[config.mk]
export PLATFORM = ihp-sg13g2
export DESIGN_NAME = psk_phase_addr_gen
export DESIGN_NICKNAME = d
export VERILOG_FILES = /design/src/rtl/psk_pkg.sv /design/src/rtl/psk_symbol_mapper.sv /design/src/rtl/psk_phase_addr_gen.sv
export SDC_FILE = /design/constraint.sdc
export NUM_CORES = 1
export LEC_CHECK = 0
export BUFFER_PORTS_ARGS = -buffer_cell sg13g2_buf_2
export CORE_UTILIZATION = 41
export CTS_CLUSTER_SIZE = 5
export DETAILED_ROUTE_END_ITERATION = 10
export PLACE_DENSITY = 0.62
export RECOVER_POWER = 25
export SYNTH_ARGS = -nofsm -noshare
export SYNTH_HDL_FRONTEND = slang
export SYNTH_SLANG_ARGS = --single-unit
[constraint.sdc]
create_clock -name clk -period 1.2 [get_ports clk]
set_input_delay 0.24 -clock clk [delete_from_list [all_inputs] [get_ports clk]]
set_output_delay 0.24 -clock clk [all_outputs]
set_load 0.005 [all_outputs]
[src/rtl/psk_pkg.sv]
// -----------------------------------------------------------------------------
// psk_pkg
//
// Shared definitions for the PSK carrier address generator:
//   - psk_mode_e     : run-time modulation selector encodings
//   - gray2idx()     : Gray-coded dibit to quarter-period phase index
//   - quarter_shift(): left shift that turns a quarter-period index into a
//                      ROM address offset for a given address width
// -----------------------------------------------------------------------------
package psk_pkg;

  typedef enum logic [1:0] {
    PSK_BPSK  = 2'b00,
    PSK_DBPSK = 2'b01,
    PSK_QPSK  = 2'b10,
    PSK_DQPSK = 2'b11
  } psk_mode_e;

  // Gray dibit to phase index: 00->0, 01->1, 11->2, 10->3.
  // The MSB passes through and the LSB is the XOR of both bits.
  function automatic logic [1:0] gray2idx(input logic [1:0] g);
    return {g[1], g[1] ^ g[0]};
  endfunction

  // One carrier period spans 2^addr_w ROM entries, so a quarter period is
  // 2^(addr_w-2) entries: the phase index sits in the top two address bits.
  function automatic int quarter_shift(input int addr_w);
    return addr_w - 2;
  endfunction

endpackage

[src/rtl/psk_symbol_mapper.sv]
// -----------------------------------------------------------------------------
// psk_symbol_mapper
//
// Combinational symbol-to-phase mapper. Given the modulation mode, the
// incoming symbol bits and the current quarter-period phase index, produce
// the phase index to adopt when the symbol is accepted.
//
// Ports:
//   mode       in  2  modulation mode (psk_mode_e encoding)
//   sym_data   in  2  symbol bits; BPSK/DBPSK look at bit 0 only
//   phase      in  2  current quarter-period phase index
//   next_phase out 2  phase index after accepting sym_data
// -----------------------------------------------------------------------------
module psk_symbol_mapper
  import psk_pkg::*;
(
  input  logic [1:0] mode,
  input  logic [1:0] sym_data,
  input  logic [1:0] phase,
  output logic [1:0] next_phase
);

  logic [1:0] bpsk_idx;
  logic [1:0] qpsk_idx;

  // BPSK only ever uses the half-period points 0 and 2.
  assign bpsk_idx = {sym_data[0], 1'b0};
  assign qpsk_idx = gray2idx(sym_data);

  // Differential modes add the mapped delta to the running phase; the 2-bit
  // sum wraps modulo a full period for free.
  always_comb begin
    next_phase = phase;
    case (psk_mode_e'(mode))
      PSK_BPSK:  next_phase = bpsk_idx;
      PSK_DBPSK: next_phase = phase + bpsk_idx;
      PSK_QPSK:  next_phase = qpsk_idx;
      PSK_DQPSK: next_phase = phase + qpsk_idx;
      default:   next_phase = phase;
    endcase
  end

endmodule

[src/rtl/psk_phase_addr_gen.sv]
// -----------------------------------------------------------------------------
// psk_phase_addr_gen
//
// Phase-modulated carrier address generator for the DA output path. A carrier
// phase accumulator steps by CARR_STEP every enabled clock; a symbol-dependent
// quarter-period offset is added to form the registered sine-ROM address.
// Symbols are pulled from upstream at symbol boundaries through a valid/ready
// handshake; a boundary without a valid symbol holds the phase and sets a
// sticky underrun flag.
//
// Parameters:
//   ADDR_W     ROM address width, one carrier period = 2^ADDR_W entries (>= 3)
//   SYM_CYCLES enabled clocks per symbol (>= 2)
//   CARR_STEP  accumulator increment per enabled clock
//
// Ports:
//   clk         in   1       system clock, also forwarded to the converters
//   reset_n     in   1       asynchronous active-low reset
//   en          in   1       clock enable; all state holds while low
//   mode        in   2       00 BPSK, 01 DBPSK, 10 QPSK, 11 DQPSK
//   sym_valid   in   1       upstream symbol available
//   sym_data    in   2       symbol bits
//   sym_ready   out  1       boundary this cycle; symbol taken if sym_valid
//   sym_strobe  out  1       pulse on the first cycle of each symbol
//   underrun    out  1       sticky: boundary seen with sym_valid low
//   ur_clr      in   1       synchronous clear of underrun (set wins)
//   address     out  ADDR_W  registered sine-ROM address
//   clk_da      out  1       DA converter clock (= clk)
//   clk_ad      out  1       AD converter clock (= clk)
//   blank_da_n  out  1       DA blanking, held inactive
//   sync_da_n   out  1       DA sync, held inactive
// -----------------------------------------------------------------------------
module psk_phase_addr_gen
  import psk_pkg::*;
#(
  parameter int ADDR_W     = 7,
  parameter int SYM_CYCLES = 128,
  parameter int CARR_STEP  = 1
) (
  input  logic              clk,
  input  logic              reset_n,
  input  logic              en,
  input  logic [1:0]        mode,
  input  logic              sym_valid,
  input  logic [1:0]        sym_data,
  output logic              sym_ready,
  output logic              sym_strobe,
  output logic              underrun,
  input  logic              ur_clr,
  output logic [ADDR_W-1:0] address,
  output logic              clk_da,
  output logic              clk_ad,
  output logic              blank_da_n,
  output logic              sync_da_n
);

  localparam int                CNT_W    = (SYM_CYCLES > 2) ? $clog2(SYM_CYCLES) : 1;
  localparam logic [CNT_W-1:0]  CNT_LAST = CNT_W'(SYM_CYCLES - 1);
  localparam logic [ADDR_W-1:0] STEP     = ADDR_W'(CARR_STEP);
  localparam int                QSHIFT   = quarter_shift(ADDR_W);

  logic [ADDR_W-1:0] carr_p0;
  logic [CNT_W-1:0]  sym_cnt_p0;
  logic [1:0]        phase_p0;
  logic [1:0]        phase_nxt;
  logic [ADDR_W-1:0] phase_off;
  logic              boundary;
  logic              vld_p1;
  logic [ADDR_W-1:0] addr_p1;
  logic              underrun_q;

  // Boundary is the last enabled clock of a symbol; ready is offered here
  // regardless of sym_valid so upstream can present data the same cycle.
  assign boundary  = en && (sym_cnt_p0 == CNT_LAST);
  assign sym_ready = boundary;

  psk_symbol_mapper u_mapper (
    .mode       (mode),
    .sym_data   (sym_data),
    .phase      (phase_p0),
    .next_phase (phase_nxt)
  );

  assign phase_off = ADDR_W'(phase_p0) << QSHIFT;

  // ---- stage p0: carrier accumulator, symbol counter, phase ----
  always_ff @(posedge clk or negedge reset_n) begin
    if (!reset_n) begin
      carr_p0    <= '0;
      sym_cnt_p0 <= '0;
      phase_p0   <= '0;
    end else if (en) begin
      carr_p0 <= carr_p0 + STEP;
      if (boundary) begin
        sym_cnt_p0 <= '0;
        // An underrun leaves the phase untouched: a zero delta in the
        // differential modes and a repeated point in the coherent ones.
        if (sym_valid) begin
          phase_p0 <= phase_nxt;
        end
      end else begin
        sym_cnt_p0 <= sym_cnt_p0 + 1'b1;
      end
    end
  end

  // ---- stage p1: registered ROM address and symbol-start strobe ----
  // The address is built from the phase already held in p0, so a symbol
  // accepted on one edge reaches the address on the following edge.
  always_ff @(posedge clk or negedge reset_n) begin
    if (!reset_n) begin
      addr_p1 <= '0;
      vld_p1  <= 1'b0;
    end else if (en) begin
      addr_p1 <= carr_p0 + phase_off;
      vld_p1  <= boundary;
    end
  end

  // Sticky underrun. The clear is ordered before the set so that a new
  // underrun in the same cycle as ur_clr is not lost.
  always_ff @(posedge clk or negedge reset_n) begin
    if (!reset_n) begin
      underrun_q <= 1'b0;
    end else begin
      if (ur_clr) begin
        underrun_q <= 1'b0;
      end
      if (boundary && !sym_valid) begin
        underrun_q <= 1'b1;
      end
    end
  end

  assign address    = addr_p1;
  assign sym_strobe = vld_p1;
  assign underrun   = underrun_q;

  assign clk_da     = clk;
  assign clk_ad     = clk;
  assign blank_da_n = 1'b1;
  assign sync_da_n  = 1'b1;

endmodule
==> results of run 1 <==
-- layout by cell type, fill, tap and decap left out, types with 2 or more instances in the layout --
cell type	instances
nand2b_1	2
xor2_1	6
and2_1	4
inv_1	6
xnor2_1	13
buf_1	12
dfrbpq_1	25
tiehi	2
nor2_1	3
buf_4	5
a21oi_1	4
nand3_1	6
o21ai_1	5
nand2_1	6
mux2_1	5
buf_2	18
nand4_1	5
or2_1	2
-- cell usage after synthesis --
library cell	n	share of area [%]
nand3_1	6	2.6
buf_1	5	1.8
or2_1	2	0.88
o21ai_1	5	2.2
tiehi	1	0.35
xnor2_1	13	9.2
a21oi_1	4	1.8
nand4_1	5	2.6
mux2_1	5	4.4
xor2_1	6	4.2
nand2_1	6	2.1
inv_1	5	1.3
a22oi_1	1	0.53
dfrbpq_1	25	60
buf_8	1	1.1
nor3_2	1	0.79
and2_1	4	1.8
nand2b_1	2	0.88
and4_1	1	0.71
nor2_1	3	1.1
-- worst reg2reg max path: cells and delay by family (launching register included) --
| kind | cells | stage delay [ns] |
|---|---|---|
| AOI/OAI and AO/OA | 2 | 0.17 |
| and+or+nand+nor | 2 | 0.32 |
| DFF | 1 | 0.21 |
| buffers and inverters | 2 | 0.18 |
-- final cells by class --
cell class,instances,area [um^2]
multi-input combinational,64,737
clock buffer,9,105
clock inverter,1,5.44
fill,282,2440
sequential,25,1220
inverter,5,27.2
tie,2,14.5
timing repair buffer,26,218
-- per-stage QoR --
step                utilization (%)  TNS [ns]  setup WS, ns  hold WS, ns
CTS                            48.7         0        0.0508        0.186
global placement               46.7         0         0.149        0.271
detailed placement             46.7         0         0.125        0.280
floorplan                         -         0         0.271        0.261
global route                   48.9   -0.0173       -0.0173        0.186
finish                         48.9         0        0.0710        0.188
-- cells by family after synthesis --
| group | count (synthesis) |
|---|---|
| muxes | 5 |
| and+or+nand+nor | 30 |
| DFF | 25 |
| buffers and inverters | 11 |
| other | 1 |
| xor gates and xnor gates | 19 |
| AOI/OAI and AO/OA | 10 |
-- power by group through the flow --
stage,Sequential [mW],Combinational [mW],Clock (mW)
after floorplan,1.70,0.216,0.0313
after global placement,1.73,0.337,0.0444
after detailed placement,1.74,0.345,0.0444
after CTS,1.72,0.349,0.426
after global routing,1.75,0.384,0.468
final,1.72,0.339,0.408
-- worst max-delay path by stage --
stage                                          from  slack, ns                       to
after global routing      sym_cnt_p0[0]$_DFFE_PN0P_      -0.02                sym_ready
after floorplan                                  en       0.27                sym_ready
after global placement                           en       0.15   carr_p0[2]$_DFFE_PN0P_
final                     sym_cnt_p0[2]$_DFFE_PN0P_       0.07                sym_ready
after detailed placement                         en       0.12  phase_p0[1]$_DFFE_PN0P_
after CTS                 sym_cnt_p0[0]$_DFFE_PN0P_       0.05                sym_ready
-- registers in the layout, indices dropped and copies added, names as in the netlist --
signal / count
address: 7
carr_p0: 7
sym_cnt_p0: 7
phase_p0: 2
sym_strobe: 1
underrun: 1
-- per-layer routing --
layer,global-route usage (%),share of wire [%],vias to the layer above
Metal4,0,0.73,0
Metal5,0,0,-
Metal3,6.92,44,6
Metal2,10.7,55,326
Metal1,-,-,413
==> impl_metrics.py, run 1 <==
metrics = {
    "timing": {
        "hold_viol_final": 0,
        "worstMarginPinSlew_ns": 0.235,
        "post-route-period-util_pct": 94.1,
        "fmax_ghz": 0.886,
        "fin_crit_ns": 1.13,
        "max_slew_margin_pct": 90.6,
        "drv_fanout": 0,
        "maxSlewViolCount": 0,
        "finalClockSkew_ns": 0.00388,
        "setup_viol": 0,
    },
    "floorplanning": {
        "tap_cells": 0,
        "die-height_um": 106,
        "die_x_um": 106,
        "row_count": 18,
        "start_util_pct": 43.1,
        "io_pins": 23,
        "fp.coreArea_um2": 4770,
        "die_area_um2": 11200,
    },
    "worst_hold_path": {
        "holdPathEnd": "underrun$_DFFE_PN0P_",
        "worstHoldPathType": "primary input to flop",
        "min_from": "sym_valid",
        "min_path_cells": 2,
    },
    "global_routing": {
        "track_usage_pct": 4.29,
        "grt_max_degree": 9,
        "grt_first_pass_wirelength_mm": 5.08,
        "grt_pass1_vias": 838,
        "gr-total-overflow": 0,
        "antenna_found_initial": 0,
    },
    "cts": {
        "postCtsSetupRepairBufs": 0,
        "clk_latency_ns": 0.20,
        "cts.reportedPaths.clkPinSlew_ns": 0.05,
        "htree_levels": 2,
        "hold_buffers": 0,
        "clk_root_buffer_cell": "buf_4",
        "cts_resized": 0,
        "cts_tree": "done",
        "cts_buffers": 5,
        "cts_buffer_depth": 2,
    },
    "synth": {
        "ys_types": 20,
        "synth-xor-area-share_pct": 13.4,
        "syn_avg_cell_area_um2": 20.4,
        "ys_ff_latch": 25,
        "yosysWarnings": 1,
        "synth_comb_area_leader": "simple AND/OR/NAND/NOR gates",
        "synth-simple-area-share_pct": 13.5,
        "synth-compound-area-share_pct": 4.50,
        "synthCells": 101,
        "ys_seq_area_share_pct": 59.6,
        "synth_mux_area_share_pct": 4.41,
        "synth_area_um2": 2060,
    },
    "drt": {
        "drc_errors": 0,
        "dr_wl_metal4_um": 22,
        "dr.pass1.iters": 4,
        "drtIter0Drc": 37,
        "routed-wl-metal3_mm": 1.33,
        "vias_per_cell": 5.64,
        "drt-total-wl_mm": 3.00,
        "wl_per_cell_um": 22.7,
        "ant_nets": 0,
        "metal2Wirelength_mm": 1.65,
        "vias": 745,
    },
    "finish": {
        "syn_to_final_growth_pct": 13.4,
        "stdcell_area_um2": 2330,
        "final_nets": 140,
        "instances_no_fill": 132,
        "antennaDiodeCount": 0,
        "final_layout_size_suffix_gt1_share_pct": 18.2,
    },
    "worst_setup_path": {
        "cp.buffers_inverters": 2,
        "worst_ep_required_time_ns": 0.96,
        "endpoint_kind": "primary output",
        "r2r-start": "sym_cnt_p0[2]$_DFFE_PN0P_",
        "cp_slowest_cell": "dfrbpq_1",
        "crit_type": "flop to primary output",
        "startpoint_type": "flop",
        "worstReg2RegEnd": "phase_p0[0]$_DFFE_PN0P_",
        "worstPathArrival_ns": 0.89,
        "critical_path_depth": 4,
        "cp_max_fo": 3,
        "critical-path-max-stage-delay_ns": 0.21,
        "r2r_slack_ns": 0.21,
        "path_cells": "nand4_1 > or2_1 > inv_1 > buf_2",
        "reg2regPathDepth": 6,
        "cpLargestDelayFamily": "simple AND/OR/NAND/NOR gates",
    },
    "power_and_ir_drop": {
        "power_density_nw_per_um2": 1060,
        "ir_worst_vdd_mv": 5.01,
        "p_total_mw": 2.47,
        "clkPwrFrac_pct": 16.6,
        "power_leakage_nw": 162,
        "power_switching_mw": 0.494,
        "seq_power_share_pct": 69.7,
        "p_sw_share_pct": 20.0,
        "comb_power_share_pct": 13.8,
        "p_int_mw": 1.97,
    },
    "placed_design": {
        "dp.final_hpwl_mm": 2.37,
        "globalplace.congestion": 0.466,
        "numPortBuffers": 20,
        "dpl-instance-area_um2": 2230,
        "dp.cells": 122,
    },
    "run": {
        "maxCapViolations": 0,
    },
    "run_status": {
        "outcome": "complete, no violations",
    },
}
Note: power is estimated with default switching activity, not from simulation.
==> run 2, diff against run 1 <==
Settings changed: CORE_ASPECT_RATIO set to 1.25.
==> impl_metrics.py, run 2 (synthesis gave the netlist of run 1 again) <==
metrics = {
    "run_status": {
        "outcome": "complete, no violations",
    },
    "placed_design": {
        "pre_cts_ws_ns": 0.118,
        "numPortBuffers": 20,
        "dp.final_hpwl_mm": 2.30,
        "globalplace.congestion": 0.451,
    },
    "global_routing": {
        "grt_pass1_vias": 785,
        "grt_max_degree": 9,
        "gr-total-overflow": 0,
        "antenna_found_initial": 0,
        "grt_first_pass_wirelength_mm": 4.85,
        "track_usage_pct": 4.10,
    },
    "power_and_ir_drop": {
        "ir_worst_vdd_mv": 7.55,
        "power_density_nw_per_um2": 1060,
        "p_sw_share_pct": 19.8,
        "comb_power_share_pct": 13.6,
        "clkPwrFrac_pct": 16.0,
        "power_leakage_nw": 163,
        "seq_power_share_pct": 70.4,
        "power_switching_mw": 0.486,
        "p_total_mw": 2.46,
        "p_int_mw": 1.97,
    },
    "drt": {
        "ant_nets": 0,
        "drt-total-wl_mm": 2.96,
        "dr.pass1.iters": 4,
        "drtIter0Drc": 35,
        "vias_per_cell": 5.81,
        "drc_errors": 0,
        "wl_per_cell_um": 22.7,
        "vias": 755,
    },
    "timing": {
        "maxSlewViolCount": 0,
        "rsz0062_at_grt": "no",
        "worstMarginPinSlew_ns": 0.228,
        "fin_crit_ns": 1.12,
        "hold_viol_final": 0,
        "finalClockSkew_ns": 0.00299,
        "fmax_ghz": 0.889,
        "drv_fanout": 0,
        "post-route-period-util_pct": 93.7,
        "fin_tns_setup_ns": 0,
        "fin_ws_ns": 0.0752,
        "setup_viol": 0,
        "max_slew_margin_pct": 90.9,
    },
    "cts": {
        "cts_tree": "done",
        "cts_buffers": 5,
        "hold_buffers": 0,
        "clk_root_buffer_cell": "buf_4",
        "clk_latency_ns": 0.19,
        "cts.reportedPaths.clkPinSlew_ns": 0.05,
        "htree_levels": 2,
        "cts_buffer_depth": 2,
    },
    "floorplanning": {
        "die_area_um2": 11200,
        "row_count": 20,
        "tap_cells": 0,
        "io_pins": 23,
        "start_util_pct": 43.2,
        "die-height_um": 114,
        "fp.coreArea_um2": 4750,
        "die_x_um": 98.3,
    },
    "worst_setup_path": {
        "worstPathArrival_ns": 0.88,
        "worst_ep_required_time_ns": 0.96,
        "crit_type": "flop to primary output",
        "cp_max_fo": 3,
        "startpoint_type": "flop",
        "endpoint_kind": "primary output",
    },
    "finish": {
        "fillers": 274,
        "syn_to_final_growth_pct": 13.1,
        "final_layout_size_suffix_gt1_share_pct": 21.5,
        "seqCellArea_um2": 1230,
        "antennaDiodeCount": 0,
        "mostFrequentLayoutCells": "dfrbpq_1, buf_2, xnor2_1",
        "mostFrequentLayoutCell": "dfrbpq_1",
        "fin_util_pct": 48.9,
        "final_nets": 139,
        "multi_input_area_um2": 737,
    },
    "worst_hold_path": {
        "worstHoldPathType": "primary input to flop",
    },
    "run": {
        "maxCapViolations": 0,
    },
}
==> run 2: changes by cell type in the layout (fill, tap and decap cells not counted), sizes merged <==
cell / delta
buf: -2
==> run 2: metrics by stage <==
step / hold slack, ns / cells / cell area [um^2]
2_1_floorplan: 0.261 / 102 / 2060
3_3_place_gp: 0.271 / 121 / 2220
3_5_place_dp: 0.278 / 121 / 2220
4_1_cts: 0.187 / 128 / 2310
5_1_grt: 0.182 / 130 / 2320
6_report: 0.191 / 130 / 2320
==> run 2: path summary, 6_finish.rpt <==
path / to / cells after the start / start / slack, ns
worst min register to register: sym_cnt_p0[6]$_DFFE_PN0P_ / 1 / sym_cnt_p0[6]$_DFFE_PN0P_ / 0.29
worst max register to register: phase_p0[1]$_DFFE_PN0P_ / 4 / sym_cnt_p0[1]$_DFFE_PN0P_ / 0.32
worst max-delay path: sym_ready / 4 / sym_cnt_p0[1]$_DFFE_PN0P_ / 0.08
max in group asynchronous: sym_cnt_p0[6]$_DFFE_PN0P_ / 2 / reset_n / 0.57
min in group asynchronous: address[6]$_DFFE_PN0P_ / 1 / reset_n / 0.34
worst min-delay path: underrun$_DFFE_PN0P_ / 2 / sym_valid / 0.19
==> run 2: timing repair <==
item | 4_1_cts | 5_1_grt
resized for setup | 0 | 3
endpoints found under the setup margin | 0 | 1
setup buffers | 0 | 2
==> run 2: power by group through the flow <==
stage / registers, mW / clock network [mW] / logic [mW]
after detailed placement: 1.74 / 0.0444 / 0.339
final: 1.73 / 0.394 / 0.334
after floorplan: 1.70 / 0.0313 / 0.216
after global placement: 1.73 / 0.0444 / 0.332
after global routing: 1.76 / 0.448 / 0.383
after CTS: 1.73 / 0.408 / 0.342
==> run 2: critical path, cell delays in order, from the launching register on <==
cell and delay, ns:
dfrbpq_1 0.21, nand4_1 0.19, or2_1 0.17, inv_1 0.04
buf_2 0.08
==> run 2: final cells by class <==
| type | count | area share [%] |
|---|---|---|
| Sequential cell | 25 | 52.9 |
| Inverter | 5 | 1.17 |
| Tie cell | 2 | 0.625 |
| Multi-Input combinational cell | 64 | 31.7 |
| Clock inverter | 1 | 0.234 |
| Clock buffer | 8 | 4.22 |
| Timing Repair Buffer | 25 | 9.13 |
==> run 2: per-layer routing <==
metal	vias to the layer above	wire length, um	track usage [%]
Metal5	-	0	0
Metal4	0	14	0
Metal3	3	1320	6.35
Metal2	340	1620	10.6
Metal1	412	-	-
